--- config.mk ---
export PLATFORM = asap7
export DESIGN_NAME = inst_encoder
export DESIGN_NICKNAME = d
export VERILOG_FILES = /design/src/rtl/mips_isa_pkg.sv /design/src/rtl/inst_fifo.sv /design/src/rtl/inst_encoder.sv
export SDC_FILE = /design/constraint.sdc
export NUM_CORES = 1
export LEC_CHECK = 0
export ABC_AREA = 1
export BUFFER_PORTS_ARGS = -buffer_cell BUFx2_ASAP7_75t_R
export CORE_AREA = 1 1 18 18.2
export CORNER = TC
export DETAILED_ROUTE_END_ITERATION = 6
export DIE_AREA = 0 0 19 19.2
export GPL_TIMING_DRIVEN = 0
export PLACE_DENSITY = 0.64
export SETUP_SLACK_MARGIN = 40.0
export SLEW_MARGIN = 10
export SYNTH_ARGS = -nofsm -noshare
export SYNTH_HDL_FRONTEND = slang
export SYNTH_SLANG_ARGS = --single-unit
--- constraint.sdc ---
# times in ps, capacitances in fF
create_clock -name clk -period 453 [get_ports clk]
set_input_delay 22.65 -clock clk [delete_from_list [all_inputs] [get_ports clk]]
set_output_delay 22.65 -clock clk [all_outputs]
set_load 1 [all_outputs]
--- src/rtl/mips_isa_pkg.sv ---
// Shared MIPS ISA constants: opcodes, funct codes, command mnemonics and the
// field-packing helpers used by the instruction encoder and the control unit.
package mips_isa_pkg;

  // Primary opcodes
  localparam logic [5:0] OPC_RTYPE = 6'h00;
  localparam logic [5:0] OPC_J     = 6'h02;
  localparam logic [5:0] OPC_JAL   = 6'h03;
  localparam logic [5:0] OPC_BEQ   = 6'h04;
  localparam logic [5:0] OPC_BNE   = 6'h05;
  localparam logic [5:0] OPC_ADDI  = 6'h08;
  localparam logic [5:0] OPC_SLTI  = 6'h0A;
  localparam logic [5:0] OPC_ANDI  = 6'h0C;
  localparam logic [5:0] OPC_ORI   = 6'h0D;
  localparam logic [5:0] OPC_XORI  = 6'h0E;
  localparam logic [5:0] OPC_LW    = 6'h23;
  localparam logic [5:0] OPC_SW    = 6'h2B;

  // R-type funct codes
  localparam logic [5:0] FN_SLL = 6'h00;
  localparam logic [5:0] FN_SRL = 6'h02;
  localparam logic [5:0] FN_ADD = 6'h20;
  localparam logic [5:0] FN_SUB = 6'h22;
  localparam logic [5:0] FN_AND = 6'h24;
  localparam logic [5:0] FN_OR  = 6'h25;
  localparam logic [5:0] FN_XOR = 6'h26;
  localparam logic [5:0] FN_NOR = 6'h27;
  localparam logic [5:0] FN_SGT = 6'h29;
  localparam logic [5:0] FN_SLT = 6'h2A;

  // Symbolic command mnemonics carried on cmd_op
  typedef enum logic [4:0] {
    OP_ADD  = 5'd0,
    OP_SUB  = 5'd1,
    OP_AND  = 5'd2,
    OP_OR   = 5'd3,
    OP_SLT  = 5'd4,
    OP_SGT  = 5'd5,
    OP_XOR  = 5'd6,
    OP_NOR  = 5'd7,
    OP_SLL  = 5'd8,
    OP_SRL  = 5'd9,
    OP_ADDI = 5'd10,
    OP_ANDI = 5'd11,
    OP_ORI  = 5'd12,
    OP_XORI = 5'd13,
    OP_SLTI = 5'd14,
    OP_LW   = 5'd15,
    OP_SW   = 5'd16,
    OP_BEQ  = 5'd17,
    OP_BNE  = 5'd18,
    OP_J    = 5'd19,
    OP_JAL  = 5'd20,
    OP_JR   = 5'd21
  } cmd_op_e;

  // JR is refused along with the undefined codes: its opcode would alias ADDI
  // in the decoder, so it can never round-trip.
  function automatic logic is_invalid_op(input logic [4:0] op);
    return (op > OP_JAL);
  endfunction

  function automatic logic [31:0] r_word(input logic [4:0] rs, input logic [4:0] rt,
                                         input logic [4:0] rd, input logic [4:0] shamt,
                                         input logic [5:0] funct);
    return {OPC_RTYPE, rs, rt, rd, shamt, funct};
  endfunction

  function automatic logic [31:0] i_word(input logic [5:0] opc, input logic [4:0] rs,
                                         input logic [4:0] rt, input logic [15:0] imm);
    return {opc, rs, rt, imm};
  endfunction

  function automatic logic [31:0] j_word(input logic [5:0] opc, input logic [25:0] target);
    return {opc, target};
  endfunction

endpackage

--- src/rtl/inst_fifo.sv ---
// Small synchronous word FIFO between the encoder and the instruction-memory
// write port. Head word reads as zero while empty so the port idles quietly.
module inst_fifo
  import mips_isa_pkg::*;
#(
  parameter int DEPTH = 4,
  parameter int WIDTH = 32
) (
  input  logic             clk,
  input  logic             rst_n,
  input  logic             clear,
  input  logic             push,
  input  logic [WIDTH-1:0] push_data,
  input  logic             pop,
  output logic [WIDTH-1:0] pop_data,
  output logic             full,
  output logic             empty
);

  localparam int AW = (DEPTH > 1) ? $clog2(DEPTH) : 1;
  localparam logic [AW:0] FULL_CNT = (AW + 1)'(DEPTH);

  logic [WIDTH-1:0] mem_q [DEPTH];
  logic [WIDTH-1:0] mem_d [DEPTH];
  logic [AW-1:0]    wr_ptr_q, wr_ptr_d;
  logic [AW-1:0]    rd_ptr_q, rd_ptr_d;
  logic [AW:0]      count_q, count_d;
  logic             push_ok;
  logic             pop_ok;

  assign full     = (count_q == FULL_CNT);
  assign empty    = (count_q == '0);
  assign push_ok  = push && !full;
  assign pop_ok   = pop && !empty;
  assign pop_data = empty ? '0 : mem_q[rd_ptr_q];

  // Next-state for storage, pointers and occupancy; clear drops everything.
  always_comb begin
    mem_d    = mem_q;
    wr_ptr_d = wr_ptr_q;
    rd_ptr_d = rd_ptr_q;
    count_d  = count_q;
    if (clear) begin
      wr_ptr_d = '0;
      rd_ptr_d = '0;
      count_d  = '0;
    end else begin
      if (push_ok) begin
        mem_d[wr_ptr_q] = push_data;
        wr_ptr_d        = wr_ptr_q + 1'b1;
      end
      if (pop_ok) begin
        rd_ptr_d = rd_ptr_q + 1'b1;
      end
      case ({push_ok, pop_ok})
        2'b10:   count_d = count_q + 1'b1;
        2'b01:   count_d = count_q - 1'b1;
        default: count_d = count_q;
      endcase
    end
  end

  // State register with async reset.
  always_ff @(posedge clk or negedge rst_n) begin
    if (!rst_n) begin
      mem_q    <= '{default: '0};
      wr_ptr_q <= '0;
      rd_ptr_q <= '0;
      count_q  <= '0;
    end else begin
      mem_q    <= mem_d;
      wr_ptr_q <= wr_ptr_d;
      rd_ptr_q <= rd_ptr_d;
      count_q  <= count_d;
    end
  end

endmodule

--- src/rtl/inst_encoder.sv ---
// Streaming instruction encoder: packs symbolic commands into MIPS machine
// words, buffers them, and writes them to instruction memory at an
// auto-incrementing word address.
module inst_encoder
  import mips_isa_pkg::*;
#(
  parameter int                ADDR_W    = 8,
  parameter logic [ADDR_W-1:0] BASE_ADDR = '0,
  parameter int                DEPTH     = 4
) (
  input  logic              clk,
  input  logic              rst_n,
  input  logic              restart,
  input  logic              cmd_valid,
  output logic              cmd_ready,
  input  logic [4:0]        cmd_op,
  input  logic [4:0]        cmd_rs,
  input  logic [4:0]        cmd_rt,
  input  logic [4:0]        cmd_rd,
  input  logic [4:0]        cmd_shamt,
  input  logic [15:0]       cmd_imm,
  input  logic [25:0]       cmd_target,
  output logic              im_valid,
  input  logic              im_ready,
  output logic [ADDR_W-1:0] im_addr,
  output logic [31:0]       im_data,
  output logic              err_invalid,
  output logic [7:0]        err_count,
  output logic              addr_wrapped
);

  logic [31:0]       enc_word;
  logic              fifo_full;
  logic              fifo_empty;
  logic              cmd_accept;
  logic              cmd_bad;
  logic              push;
  logic              pop;

  logic [ADDR_W-1:0] addr_q, addr_d;
  logic              wrapped_q, wrapped_d;
  logic              err_invalid_q, err_invalid_d;
  logic [7:0]        err_count_q, err_count_d;

  // Restart wins over any handshake: no accept and no write in that cycle.
  assign cmd_ready  = !fifo_full && !restart;
  assign cmd_accept = cmd_valid && cmd_ready;
  assign cmd_bad    = is_invalid_op(cmd_op);
  assign push       = cmd_accept && !cmd_bad;
  assign im_valid   = !fifo_empty;
  assign pop        = im_valid && im_ready && !restart;

  // Combinational field packing from the command mnemonic.
  always_comb begin
    enc_word = '0;
    case (cmd_op)
      OP_ADD:  enc_word = r_word(cmd_rs, cmd_rt, cmd_rd, 5'd0, FN_ADD);
      OP_SUB:  enc_word = r_word(cmd_rs, cmd_rt, cmd_rd, 5'd0, FN_SUB);
      OP_AND:  enc_word = r_word(cmd_rs, cmd_rt, cmd_rd, 5'd0, FN_AND);
      OP_OR:   enc_word = r_word(cmd_rs, cmd_rt, cmd_rd, 5'd0, FN_OR);
      OP_SLT:  enc_word = r_word(cmd_rs, cmd_rt, cmd_rd, 5'd0, FN_SLT);
      OP_SGT:  enc_word = r_word(cmd_rs, cmd_rt, cmd_rd, 5'd0, FN_SGT);
      OP_XOR:  enc_word = r_word(cmd_rs, cmd_rt, cmd_rd, 5'd0, FN_XOR);
      OP_NOR:  enc_word = r_word(cmd_rs, cmd_rt, cmd_rd, 5'd0, FN_NOR);
      OP_SLL:  enc_word = r_word(5'd0, cmd_rt, cmd_rd, cmd_shamt, FN_SLL);
      OP_SRL:  enc_word = r_word(5'd0, cmd_rt, cmd_rd, cmd_shamt, FN_SRL);
      OP_ADDI: enc_word = i_word(OPC_ADDI, cmd_rs, cmd_rt, cmd_imm);
      OP_ANDI: enc_word = i_word(OPC_ANDI, cmd_rs, cmd_rt, cmd_imm);
      OP_ORI:  enc_word = i_word(OPC_ORI,  cmd_rs, cmd_rt, cmd_imm);
      OP_XORI: enc_word = i_word(OPC_XORI, cmd_rs, cmd_rt, cmd_imm);
      OP_SLTI: enc_word = i_word(OPC_SLTI, cmd_rs, cmd_rt, cmd_imm);
      OP_LW:   enc_word = i_word(OPC_LW,   cmd_rs, cmd_rt, cmd_imm);
      OP_SW:   enc_word = i_word(OPC_SW,   cmd_rs, cmd_rt, cmd_imm);
      OP_BEQ:  enc_word = i_word(OPC_BEQ,  cmd_rs, cmd_rt, cmd_imm);
      OP_BNE:  enc_word = i_word(OPC_BNE,  cmd_rs, cmd_rt, cmd_imm);
      OP_J:    enc_word = j_word(OPC_J,   cmd_target);
      OP_JAL:  enc_word = j_word(OPC_JAL, cmd_target);
      default: enc_word = '0;
    endcase
  end

  inst_fifo #(
    .DEPTH (DEPTH),
    .WIDTH (32)
  ) u_fifo (
    .clk       (clk),
    .rst_n     (rst_n),
    .clear     (restart),
    .push      (push),
    .push_data (enc_word),
    .pop       (pop),
    .pop_data  (im_data),
    .full      (fifo_full),
    .empty     (fifo_empty)
  );

  // Address counter, wrap flag and rejected-command bookkeeping.
  always_comb begin
    addr_d        = addr_q;
    wrapped_d     = wrapped_q;
    err_invalid_d = 1'b0;
    err_count_d   = err_count_q;
    if (restart) begin
      addr_d      = BASE_ADDR;
      wrapped_d   = 1'b0;
      err_count_d = '0;
    end else begin
      if (pop) begin
        addr_d = addr_q + 1'b1;
        if (&addr_q) begin
          wrapped_d = 1'b1;
        end
      end
      if (cmd_accept && cmd_bad) begin
        err_invalid_d = 1'b1;
        if (err_count_q != 8'hFF) begin
          err_count_d = err_count_q + 8'd1;
        end
      end
    end
  end

  // Control registers with async reset.
  always_ff @(posedge clk or negedge rst_n) begin
    if (!rst_n) begin
      addr_q        <= BASE_ADDR;
      wrapped_q     <= 1'b0;
      err_invalid_q <= 1'b0;
      err_count_q   <= '0;
    end else begin
      addr_q        <= addr_d;
      wrapped_q     <= wrapped_d;
      err_invalid_q <= err_invalid_d;
      err_count_q   <= err_count_d;
    end
  end

  assign im_addr      = addr_q;
  assign addr_wrapped = wrapped_q;
  assign err_invalid  = err_invalid_q;
  assign err_count    = err_count_q;

endmodule

Word level (Yosys, flattened, before mapping)
Index checks and enable logic that the tools add are counted.
{ "op_classes": {"addsub": 6, "n_lt_le_gt_ge": 4, "n_eq_ne": 24, "n_mux": 24, "bitwise": 3, "reduce_logical": 26} }
{ "op_table": {"columns": ["cell", "n"], "rows": [
  ["$pmux 32 s21", 1],
  ["$bwmux 128", 1],
  ["$mux 32", 4],
  ["$bmux 32 s2", 1],
  ["$demux 32 s2", 1],
  ["$eq 5x4->1 const B", 8],
  ["$mux 8", 5],
  ["$eq 5x5->1 const B", 5],
  ["$eq 5x3->1 const B", 4],
  ["$add 8x1->8 const B", 2],
  ["$reduce_bool 2->1", 6],
  ["$eq 5x2->1 const B", 2],
  ["$logic_and 1x1->1", 9],
  ["$mux 2", 4],
  ["$ne 8x8->1 const B", 1],
  ["$reduce_and 8->1", 1],
  ["$ge 3x3->1 const B", 2],
  ["$not 2->3", 2],
  ["$pmux 3 s2", 1],
  ["$reduce_and 2->1", 3],
  ["$eq 5x1->1 const B", 1],
  ["$gt 5x5->1 const B", 1],
  ["$logic_not 5->1", 1],
  ["$mux 1", 5],
  ["12 further kinds", 16]
]} }
{ "totals": {"reg_bits": 153, "input_bits": 72, "output_inout_bits": 52, "elab_cells": 98} }

Depth between registers and ports, before layout
Gate-level depths: netlist of the first run.
{ "depth": {"depth_word": 9, "depth_mapped": 11, "depth_no_buf": 9} }

Cells and area by module
Synthesis of the first run repeated with hierarchy kept, for this count alone.
{ "unflattened": {"hier_cells": 926, "hier_area_um2": 135.492} }
{ "modules_own_cells": {"columns": ["mod", "n_inst", "cells_each", "area_each_um2", "seq_area_each_um2"], "rows": [
  ["inst_fifo", 1, 655, 104.859, 51.176],
  ["inst_encoder", 1, 271, 30.633, 6.823]
]} }

Worst setup path before layout of the first run
OpenSTA, ideal clock, no wires.
{ "synth_timing": {"path_kind": "flip-flop to flip-flop", "start": "reg u_fifo.count_q[1]", "end": "reg u_fifo.mem_q[31] (netlist bit)", "setup_time_ps": 28.5, "t_arrival_ps": 274.3, "required_time_ps": 424.5, "slack_ps": 150.3, "stages_incl_launch_ff": 10, "path_buffers": 2, "synth_period_minus_slack_ps": 302.7, "cell_sequence": "DFFASRHQNx1 > NAND2x1 > OAI21x1 > NOR2x2 > NAND2x2 > NOR2x1 > BUFx3 > BUFx3 > AO21x1 > OAI21x1"} }
{ "synth_via": {"elab_chain_len": 7} }
{ "synth_lines": {"columns": ["element", "line_no", "text"], "rows": [
  ["from (decl)", "inst_fifo.sv:27", "logic [AW:0] count_q, count_d;"],
  ["from (signal assigned)", "inst_fifo.sv:74", "count_q <= count_d;"],
  ["$eq 3x3->1 *", "inst_fifo.sv:31", "assign full = (count_q == FULL_CNT);"],
  ["$logic_not 1->1 *", "inst_fifo.sv:33, inst_encoder.sv:46", null],
  ["$logic_and 1x1->1", "inst_encoder.sv:46", "assign cmd_ready = !fifo_full && !restart;"],
  ["$logic_and 1x1->1", "inst_encoder.sv:47", "assign cmd_accept = cmd_valid && cmd_ready;"],
  ["$logic_and 1x1->1", "inst_encoder.sv:49", "assign push = cmd_accept && !cmd_bad;"],
  ["$logic_and 1x1->1 *", "inst_fifo.sv:33", "assign push_ok = push && !full;"],
  ["$reduce_and 2->1 (no line) *", null, null],
  ["to (signal assigned)", "inst_fifo.sv:71", "mem_q <= mem_d;"],
  ["to (decl)", "inst_fifo.sv:23", "logic [WIDTH-1:0] mem_q [DEPTH];"]
]} }
Every way passes the cells marked *; elsewhere a longest branch is shown, timed or not.
A chain may end at the register's enable or synchronous reset.

Worst setup path in the final report of the first run
{ "layout_timing": {"start": "reg u_fifo.count_q[1]", "end": "out im_data[19]"} }
{ "layout_via": {"elab_chain_len": 2} }
{ "layout_lines": {"columns": ["element", "line_no", "text"], "rows": [
  ["$logic_not 3->1", "inst_fifo.sv:32", "assign empty = (count_q == '0);"],
  ["$mux 32", "inst_fifo.sv:35", "assign pop_data = empty ? '0 : mem_q[rd_ptr_q];"],
  ["to (decl)", "inst_encoder.sv:26", "output logic [31:0] im_data,"]
]} }
No other way between the ends.

==> key figures, run 1 <==
Floorplan
  • # IOs: 124
  • Die H: 19.2 µm
  • Die ar.: 365 µm²
  • Rows: 63
  • Chip Width: 19 µm
  • Core ar.: 288 µm²
  • Initial cell density of the core: 0.445

Logic synthesis
  • Synthesized flop and latch total: 149
  • Mapped cell area: 128 µm²
  • Dominant cells by area after synthesis: DFFASRHQNx1 (44%), AO21x1 (14%), AOI21x1 (12%)
  • Post-synth top area cell: DFFASRHQNx1
  • Cell variety after synth: 42
  • Synthesized netlist cell count: 884
  • Largest family of logic cells by synthesized area: compound AO/OA/AOI/OAI gates
  • Dominant synthesized flop cell: DFFASRHQNx1
  • Sequential share of the synthesized area: 0.440
  • Compound-Gate Fraction of Synth Area: 0.348
  • Syn Area/Cell: 0.145 µm²
  • Simple-Gate Fraction of Synth Area: 0.136
  • XOR/XNOR Fraction of Synth Area: 0.00375
  • Top-count cell post-synth: AO21x1
  • Post-synth ARST share: 1.00
  • Ys Warns: 1
  • Top cell type's share of synthesized area: 0.440
  • Post-synth top cells: AO21x1 (201), DFFASRHQNx1 (149), AOI21x1 (128)
  • Adder-Cell Fraction of Synth Area: 0

CTS
  • H-tree level count: 4
  • Root Buffer: BUFx4
  • CTS tree: built
  • Clock-pin slew of the registers on the worst-case setup and hold paths: 17 ps
  • Clock sink count: 149
  • Postcts setup bufs: 0
  • Clk buf depth: 2
  • CTS buffer count: 17
  • Worst-Skew Late Latency: 86 ps

STA
  • Setup-failing EPs final: 0
  • Unrepaired setup endpoints after global routing: no
  • Period utilization: 0.839
  • Final setup TNS: 0 ps
  • Max Fclk: 2.63 GHz
  • Final Skew: 5.39 ps
  • Min Tclk post-route: 380 ps
  • Worst-margin pin slew: 119 ps
  • Final Slew Violations: 0
  • Worst slew margin: 0.629
  • Hold violation count in the final report: 0

Detailed routing
  • Vias/cell: 6.96
  • Via count: 10092
  • First-pass DRT Iterations: 4
  • # DRC: 0
  • WL final: 3280 µm
  • Initial DRC count: 197
  • ANT nets after route: 0
  • Wire per inst: 2.26 µm

Critical path
  • Crit path capture type: primary output
  • Critical Path AT: 357 ps
  • R2r endpoint: u_fifo.mem_q[68]
  • R2R depth: 10
  • Worst Path Class, Setup: flop to primary output
  • CP Data Required Time: 430 ps
  • Crit path max fanout: 10
  • Flop-to-flop setup slack: 104 ps
  • Reg2reg start: u_fifo.count_q[1]
  • Startpoint types: flop

GRT
  • Global route total overflow: 0
  • Largest net degree at the start of global routing: 65
  • First-pass GRT wire length: 5030 µm
  • Vias in the first global route: 9406
  • Total GRT Usage: 0.111

Layout
  • Fraction of final layout cells with drive strength greater than 1: 0.364
  • Non-filler instance count after layout: 1450
  • Inserted Diodes: 0
  • Net count, final: 1383
  • Post-layout utilization of the core: 0.567
  • Layout area overhead: 27.3%

Place
  • Placer Congestion: 0.571
  • Cell total after placement: 1278
  • PortBufs: 118
  • Detailed Place HPWL: 2240 µm

Status
  • Outcome: finished, final reports clean

Power and ir drop
  • Worst IR Drop VDD: 2.80 mV
  • Leak pwr: 0.127 µW
  • PwrDens: 9550 nW/µm²

Worst hold path
  • Hold path cells: 5
  • Hold path start: cmd_target[1]
  • HP Class: primary input to flop
  • Hold Path End: u_fifo.mem_q[33]

Job
  • MaxCap Viol Count: 0
-- sequential cells by signal (all words and copies together) (netlist names) --
signal,count
u_fifo.rd_ptr_q,2
im_addr,8
err_invalid,1
u_fifo.count_q,3
u_fifo.wr_ptr_q,2
u_fifo.mem_q,124
addr_wrapped,1
err_count,8
-- power breakdown --
part           internal (µW)  switching, µW  leakage, µW
registers                472           52.8       0.0274
clock network            174            170      0.00664
logic                    333            358       0.0933
-- per-stage QoR --
stage / hold WS (ps) / power (µW) / setup slack [ps] / instance area [µm²]
6_report: 1.88 / 1560 / 73.0 / 163
5_1_grt: 0.369 / 1610 / 57.7 / 163
4_1_cts: 0.0380 / 1570 / 72.4 / 163
3_5_place_dp: 33.9 / 1190 / 122 / 148
3_3_place_gp: 42.7 / 1190 / 122 / 147
2_1_floorplan: 1.49 / 1020 / 150 / 135
-- layout by cell type (no fill, tap or decap), types with 16 or more instances in the layout --
cell         synthesis  final
AND2x2              77     77
AO21x1             201    201
AOI21x1            128    128
BUFx10               0     16
BUFx2               30    289
DFFASRHQNx1        149    149
INVx1               53     53
NAND2x1             17     17
NOR2x1              37     37
OAI21x1             75     75
TIEHIx1              1    149
-- how the worst max path moves through the flow --
| stage | start | endpoint |
|---|---|---|
| final | u_fifo.count_q[1] | im_data[19] |
| after global routing | u_fifo.count_q[1] | im_data[19] |
| after CTS | u_fifo.count_q[1] | im_data[19] |
| after detailed placement | u_fifo.count_q[1] | u_fifo.mem_q[89] |
| after global placement | u_fifo.count_q[1] | u_fifo.mem_q[89] |
| after floorplan | u_fifo.count_q[1] | u_fifo.mem_q[31] |
-- final cells by class --
| type | count | area, µm² |
|---|---|---|
| clock buffers | 19 | 3.51 |
| fillers | 1641 | 125 |
| repair buffers | 260 | 19.7 |
| inverters | 63 | 3.03 |
| clock inverters | 13 | 1.65 |
| plain buffers | 62 | 6.09 |
| multi-input cells | 608 | 62.7 |
| well taps | 126 | 3.67 |
| flip-flops and latches | 149 | 56.5 |
| tie cells | 150 | 6.56 |
-- kinds of logic (layout without fill, tap and decap cells) --
logic type                Yosys count  after routing
buffers and inverters             125            417
AOI/OAI and AO/OA                 429            429
other                               2            150
and+or+nand+nor                   176            176
DFF                               149            149
xor gates and xnor gates            3              3
-- critical path, cell delays in order (launching register included) --
cell	delay, ps
DFFASRHQNx1	87
NAND3x2	43
INVx1	32
BUFx2	55
AOI21x1	26
BUFx2	24
-- what timing repair did --
| item | CTS | global route |
|---|---|---|
| hold endpoints to repair | 273 | 1 |
| resized for setup | 0 | 0 |
| hold buffers | 139 | 1 |
-- per-layer routing --
metal	vias up	global-route usage	wire length, µm
M1	3711	-	-
M2	5671	0.252	1200
M3	616	0.239	1690
M4	94	0.0252	307
M5	0	0.0221	76
M6	0	0	0
M7	-	0	0
Power figures use the tool's default switching activity.
==> inputs of run 2 (changes only) <==
==> constraint.sdc (replaced) <==
# times in ps, capacitances in fF
create_clock -name clk -period 370 [get_ports clk]
set_input_delay 18.5 -clock clk [delete_from_list [all_inputs] [get_ports clk]]
set_output_delay 18.5 -clock clk [all_outputs]
set_load 1 [all_outputs]
==> run 2 against run 1 <==
Net effect:
- worst hold slack lost 1.6 ps
- clock skew grew 0.89 ps
- sequential cell count is the same
- clock power grew 22%
- critical path depth grew 5
- wire length is the same
- sequential share of layout area shrank 0.16 points
- highest routed layer unchanged
- die area is the same
- design area grew 0.46%
- non-clock buffer count shrank 4
==> key figures, run 2 (synthesized netlist as in run 1, its figures left out) <==
Status
  • Outcome: finished, final reports clean

STA
  • Setup-failing EPs final: 0 (unchanged)
  • Max Fclk: 3.11 GHz
  • Final Skew: 6.28 ps (+0.891 ps)
  • Worst slew margin: 0.598 (-0.0316)
  • Worst-margin pin slew: 129 ps (+10.1 ps)
  • Unrepaired setup endpoints after global routing: yes
  • Period utilization: 0.870
  • Min Tclk post-route: 322 ps
  • Final Slew Violations: 0 (unchanged)
  • Hold violation count in the final report: 0 (unchanged)
  • Final setup TNS: 0 ps (unchanged)

Layout
  • Reg with most FFs: u_fifo.mem_q
  • Commonest cells after routing, fill and taps aside: BUFx2 (262), AO21x1 (201), DFFASRHQNx1 (149), TIEHIx1 (149), AOI21x1 (128)
  • Inserted Diodes: 0 (unchanged)
  • Commonest non-fill, non-tap cell in the layout: BUFx2
  • Max reg flops: 124 (unchanged)
  • Layout area overhead: 27.9%
  • Post-layout utilization of the core: 0.569 (+0.00258)
  • Fraction of final layout cells with drive strength greater than 1: 0.364 (about the same)
  • Net count, final: 1379 (-0.29%)

Power and ir drop
  • Internal power: 1210 µW (+24%)
  • Clk pwr share: 0.219 (about the same)
  • Worst IR Drop VDD: 3.52 mV (+26%)
  • Psw: 714 µW (+23%)
  • Flop pwr share: 0.332 (-0.004)
  • Comb power frac: 0.449 (+0.006)
  • Leak pwr: 0.130 µW (+1.7%)
  • PwrDens: 11700 nW/µm² (+23%)
  • Sw Ratio: 0.371 (-0.00166)

Critical path
  • Slowest cell on crit path: DFFASRHQNx1
  • R2r endpoint: u_fifo.mem_q[1]
  • Critical Path AT: 386 ps (+29 ps)
  • Critical Path Most Common Cell: OAI21x1
  • Startpoint types: flop
  • Worst Path Class, Setup: flop to flop
  • R2R depth: 10 (unchanged)
  • Slowest cell delay on critical path: 75 ps (-13 ps)
  • Crit path cell chain: BUFx3 -> NAND2x1 -> OAI21x1 -> NOR2x2 -> NAND2x2 -> NOR2x1 -> AND2x2 -> INVx2 -> BUFx4f -> OAI21x1
  • CP Data Required Time: 434 ps (+4 ps)
  • Reg2reg start: u_fifo.count_q[1]
  • Crit path capture type: flop
  • Flop-to-flop setup slack: 48 ps (-56 ps)
  • Crit path max fanout: 10 (unchanged)

Floorplan
  • Core ar.: 288 µm² (unchanged)
  • Die H: 19.2 µm (unchanged)
  • Initial cell density of the core: 0.445 (unchanged)
  • Rows: 63 (unchanged)
  • Die ar.: 365 µm² (unchanged)
  • # IOs: 124 (unchanged)
  • Chip Width: 19 µm (unchanged)

GRT
  • Global route total overflow: 0 (unchanged)
  • First-pass GRT wire length: 5020 µm (-0.20%)
  • Vias in the first global route: 9319 (-0.92%)
  • Largest net degree at the start of global routing: 65 (unchanged)
  • Total GRT Usage: 0.111 (-0.000116)

Detailed routing
  • Via count: 10013 (-0.78%)
  • WL final: 3280 µm (unchanged)
  • Wire per inst: 2.27 µm (+0.28%)
  • # DRC: 0 (unchanged)
  • First-pass DRT Iterations: 3 (-1)
  • Initial DRC count: 202 (+2.5%)
  • Vias/cell: 6.92 (-0.51%)
  • ANT nets after route: 0 (unchanged)

Place
  • Detailed Place HPWL: 2240 µm (unchanged)
  • PortBufs: 118 (unchanged)
  • Placer Congestion: 0.571 (unchanged)

CTS
  • Clk buf depth: 2 (unchanged)
  • CTS tree: built
  • H-tree level count: 4 (unchanged)
  • Worst-Skew Late Latency: 87 ps (about the same)
  • Clock-pin slew of the registers on the worst-case setup and hold paths: 17 ps (about the same)
  • Clock sink count: 149 (unchanged)
  • Root Buffer: BUFx4
  • CTS buffer count: 17 (unchanged)

Job
  • MaxCap Viol Count: 0 (unchanged)

Worst hold path
  • HP Class: primary input to asynchronous set/reset pin
[run 2: cell types whose count changed in the layout (fill, tap and decap cells not counted), sizes merged]
cell / change
BUF: -4
[run 2: metrics by stage]
stage | instances | instance area (µm²) | hold slack (ps) | worst slack (ps) | total power [µW]
after floorplan | 1032 | 135 | -2.66 | 67.3 | 1250
after global placement | 1276 | 147 | 38.5 | 39.5 | 1450
after detailed placement | 1278 | 148 | 29.8 | 39.3 | 1460
after CTS | 1442 | 163 | 0.342 | 31.7 | 1910
after global routing | 1446 | 164 | 0.485 | 38.1 | 1990
final | 1446 | 164 | 0.250 | 48.1 | 1930
[run 2: worst max-delay path, delay by kind of cell (launching register included)]
| kind | cells | cell delay, ps |
|---|---|---|
| AO/OA/AOI/OAI | 2 | 34 |
| buffers and inverters | 3 | 81 |
| flip-flops | 1 | 75 |
| AND/OR/NAND/NOR | 5 | 104 |
[run 2: metal layers]
metal	up-vias	wire length [µm]	global-route usage
M2	5651	1210	0.252
M4	85	299	0.0249
M5	0	80	0.0226
M1	3703	-	-
M7	-	0	0
M3	574	1690	0.238
M6	0	0	0
[run 2: area by class of cell]
class	instances	area [µm²]
timing repair buffer	256	19.5
clock inverter	13	1.65
sequential	149	56.5
buffer	62	6.97
multi-input combinational	608	62.7
inverter	63	3.09
tap	126	3.67
tie	150	6.56
clock buffer	19	3.51
fill	1600	124
[run 2: how the worst max path moves through the flow]
stage                                   from                to  slack [ps]
after floorplan            u_fifo.count_q[1]  u_fifo.mem_q[31]          67
after global placement     u_fifo.count_q[1]  u_fifo.mem_q[89]          39
after detailed placement   u_fifo.count_q[1]  u_fifo.mem_q[89]          39
after CTS                 u_fifo.rd_ptr_q[0]       im_data[20]          32
after global routing       u_fifo.count_q[1]  u_fifo.mem_q[14]          38
final                      u_fifo.count_q[1]   u_fifo.mem_q[1]          48
[run 2: power groups by stage]
stage	Combinational [µW]	Sequential, µW	Clock [µW]
finish	866	640	421
global route	907	646	439
CTS	851	639	424
detailed placement	806	652	0
global placement	798	654	0
floorplan	605	643	0
[run 2: repair_timing]
| action | CTS | global route |
|---|---|---|
| pin swaps | 1 | 2 |
| hold buffers | 128 | 1 |
| resized for setup | 8 | 33 |
| endpoints found under the setup margin | 67 | 93 |
| setup buffers | 4 | 3 |
| hold endpoints to repair | 273 | 1 |
==> inputs of run 3 (changes only) <==
--- a/config.mk
+++ b/config.mk
@@ -7,10 +7,10 @@
 export LEC_CHECK = 0
 export ABC_AREA = 1
 export BUFFER_PORTS_ARGS = -buffer_cell BUFx2_ASAP7_75t_R
-export CORE_AREA = 1 1 18 18.2
+export CORE_AREA = 1.5 1.5 18.5 18.7
 export CORNER = TC
 export DETAILED_ROUTE_END_ITERATION = 6
-export DIE_AREA = 0 0 19 19.2
+export DIE_AREA = 0 0 20 20.2
 export GPL_TIMING_DRIVEN = 0
 export PLACE_DENSITY = 0.64
 export SETUP_SLACK_MARGIN = 40.0
==> run 3 against run 2 <==
Net effect:
- via count is 0.18% lower
- die area is 11% higher
- worst setup slack hardly changed
- clock power is 10% higher
- combinational power is 0.8% higher
- critical path type is now flop to primary output
- largest cell class unchanged
- largest power group unchanged
==> key figures, run 3 (synthesized netlist as in run 1, its figures left out) <==
Status
  • Outcome: finished, final reports clean

Place
  • Detailed Place HPWL: 2320 µm (+3.4%)
  • PortBufs: 118 (unchanged)
  • Placer Congestion: 0.560 (-1.8%)
  • Cell total after placement: 1278 (unchanged)
  • Post-DP Area: 148 µm² (unchanged)

Power and ir drop
  • PwrDens: 12000 nW/µm² (+2.1%)
  • Leak pwr: 0.132 µW (+1.9%)
  • Worst IR Drop VDD: 3.89 mV (+11%)

Critical path
  • Startpoint types: flop
  • Worst Path Class, Setup: flop to primary output
  • R2R depth: 10 (unchanged)
  • Crit path capture type: primary output
  • Slowest cell delay on critical path: 74 ps (about the same)
  • Crit path max fanout: 10 (unchanged)
  • Slowest cell on crit path: DFFASRHQNx1
  • Crit path cell chain: BUFx6f -> BUFx6f -> AO21x1 -> AO21x1 -> AOI21x1 -> BUFx2
  • Critical Path AT: 303 ps (-83 ps)
  • CP Data Required Time: 352 ps (-83 ps)

Layout
  • Reg with most FFs: u_fifo.mem_q
  • Fraction of final layout cells with drive strength greater than 1: 0.366 (+0.00144)
  • Layout area overhead: 28.5%
  • Inserted Diodes: 0 (unchanged)
  • Max reg flops: 124 (unchanged)
  • Net count, final: 1382 (+0.22%)
  • Commonest non-fill, non-tap cell in the layout: BUFx2
  • Fin area: 165 µm² (+0.46%)
  • Non-filler instance count after layout: 1449 (+0.21%)
  • Commonest cells after routing, fill and taps aside: BUFx2 (261), AO21x1 (201), DFFASRHQNx1 (149), TIEHIx1 (149), AOI21x1 (128)
  • Number of fill cells in the layout: 1609 (+0.56%)
  • Post-layout utilization of the core: 0.572 (+0.00263)

Detailed routing
  • First-pass DRT Iterations: 4 (+1)
  • Initial DRC count: 180 (-11%)
  • Wire per inst: 2.30 µm (+1.3%)
  • WL final: 3330 µm (+1.5%)
  • Via count: 9995 (-0.18%)
  • # DRC: 0 (unchanged)
  • ANT nets after route: 0 (unchanged)
  • Vias/cell: 6.90 (-0.39%)

GRT
  • Largest net degree at the start of global routing: 59 (-9.2%)
  • First-pass GRT wire length: 5080 µm (+1.3%)
  • Total GRT Usage: 0.100 (-0.0108)
  • Global route total overflow: 0 (unchanged)
  • Vias in the first global route: 9259 (-0.64%)

CTS
  • CTS buffer count: 17 (unchanged)
  • H-tree level count: 4 (unchanged)
  • Clk buf depth: 2 (unchanged)
  • Clock sink count: 149 (unchanged)
  • Clock-pin slew of the registers on the worst-case setup and hold paths: 16 ps (about the same)
  • Root Buffer: BUFx4
  • CTS tree: built
  • Worst-Skew Late Latency: 86 ps (about the same)

Job
  • MaxCap Viol Count: 0 (unchanged)

STA
  • Final setup TNS: 0 ps (unchanged)
  • Final Skew: 5.03 ps (-1.25 ps)
  • Worst-margin pin slew: 92.8 ps (-36.0 ps)
  • Setup-failing EPs final: 0 (unchanged)
  • Final Slew Violations: 0 (unchanged)
  • Hold violation count in the final report: 0 (unchanged)
  • Unrepaired setup endpoints after global routing: yes
  • Min Tclk post-route: 322 ps (+0.0455 ps)
  • Period utilization: 0.870 (about the same)
  • Worst slew margin: 0.710 (+0.112)
  • Max Fclk: 3.11 GHz (about the same)

Floorplan
  • # IOs: 124 (unchanged)
  • Die H: 20.2 µm (+5.2%)
  • Rows: 63 (unchanged)
  • Initial cell density of the core: 0.445 (unchanged)
  • Chip Width: 20 µm (+5.3%)
  • Die ar.: 404 µm² (+11%)
  • Core ar.: 288 µm² (unchanged)

Worst hold path
  • HP Class: primary input to asynchronous set/reset pin
-- run 3: repair_timing --
action	4_1_cts	5_1_grt
pin swaps	0	2
endpoints found under the setup margin	30	139
hold endpoints to repair	182	0
setup buffers	3	5
cloned	0	1
hold buffers	130	0
-- run 3: layer usage --
metal	GRT usage	wire length, µm	share of wire	vias to the layer above
M2	0.220	1200	0.36	5619
M3	0.213	1690	0.51	570
M5	0.0235	102	0.031	0
M4	0.0294	337	0.10	97
M1	-	-	-	3709
M6	0	0	0	0
M7	0	0	0	-
-- run 3: power breakdown --
part	internal (µW)	switching (µW)	leakage, µW
logic	426	447	0.0968
clock network	265	198	0.00767
registers	579	61.9	0.0274
-- run 3: area by class of cell --
type                    count  area, µm²  share of cell area
plain buffers              62       7.12              0.0431
clock buffers              24       4.61              0.0279
clock inverters             8      0.729             0.00442
inverters                  63       3.09              0.0187
multi-input cells         608       62.7               0.380
flip-flops and latches    149       56.5               0.343
well taps                 126       3.67              0.0223
tie cells                 150       6.56              0.0398
repair buffers            259       20.0               0.121
-- run 3: worst max-delay path: cells and delay by family (launching register included) --
family	cells	cell delay, ps
buffers and inverters	3	77
DFF	1	74
AOI/OAI and AO/OA	3	64
-- run 3: per-stage QoR --
stage | hold slack (ps) | power (µW) | worst slack [ps]
finish | 5.41 | 1980 | 48.1
global route | 3.58 | 2040 | 38.0
CTS | 3.76 | 1960 | 37.9
detailed placement | 39.0 | 1460 | 41.6
global placement | 38.6 | 1460 | 39.5
floorplan | -2.66 | 1250 | 67.3
-- run 3: path summary, 6_finish.rpt --
path	start	end	slack [ps]
setup / recovery	u_fifo.rd_ptr_q[1]	im_data[0]	48
hold / removal	rst_n	u_fifo.mem_q[48]	5
setup reg to reg	u_fifo.count_q[1]	u_fifo.mem_q[25]	50
hold reg to reg	addr_wrapped	addr_wrapped	59
max in group asynchronous	rst_n	err_count[2]	273
min in group clk	cmd_op[2]	err_invalid	7
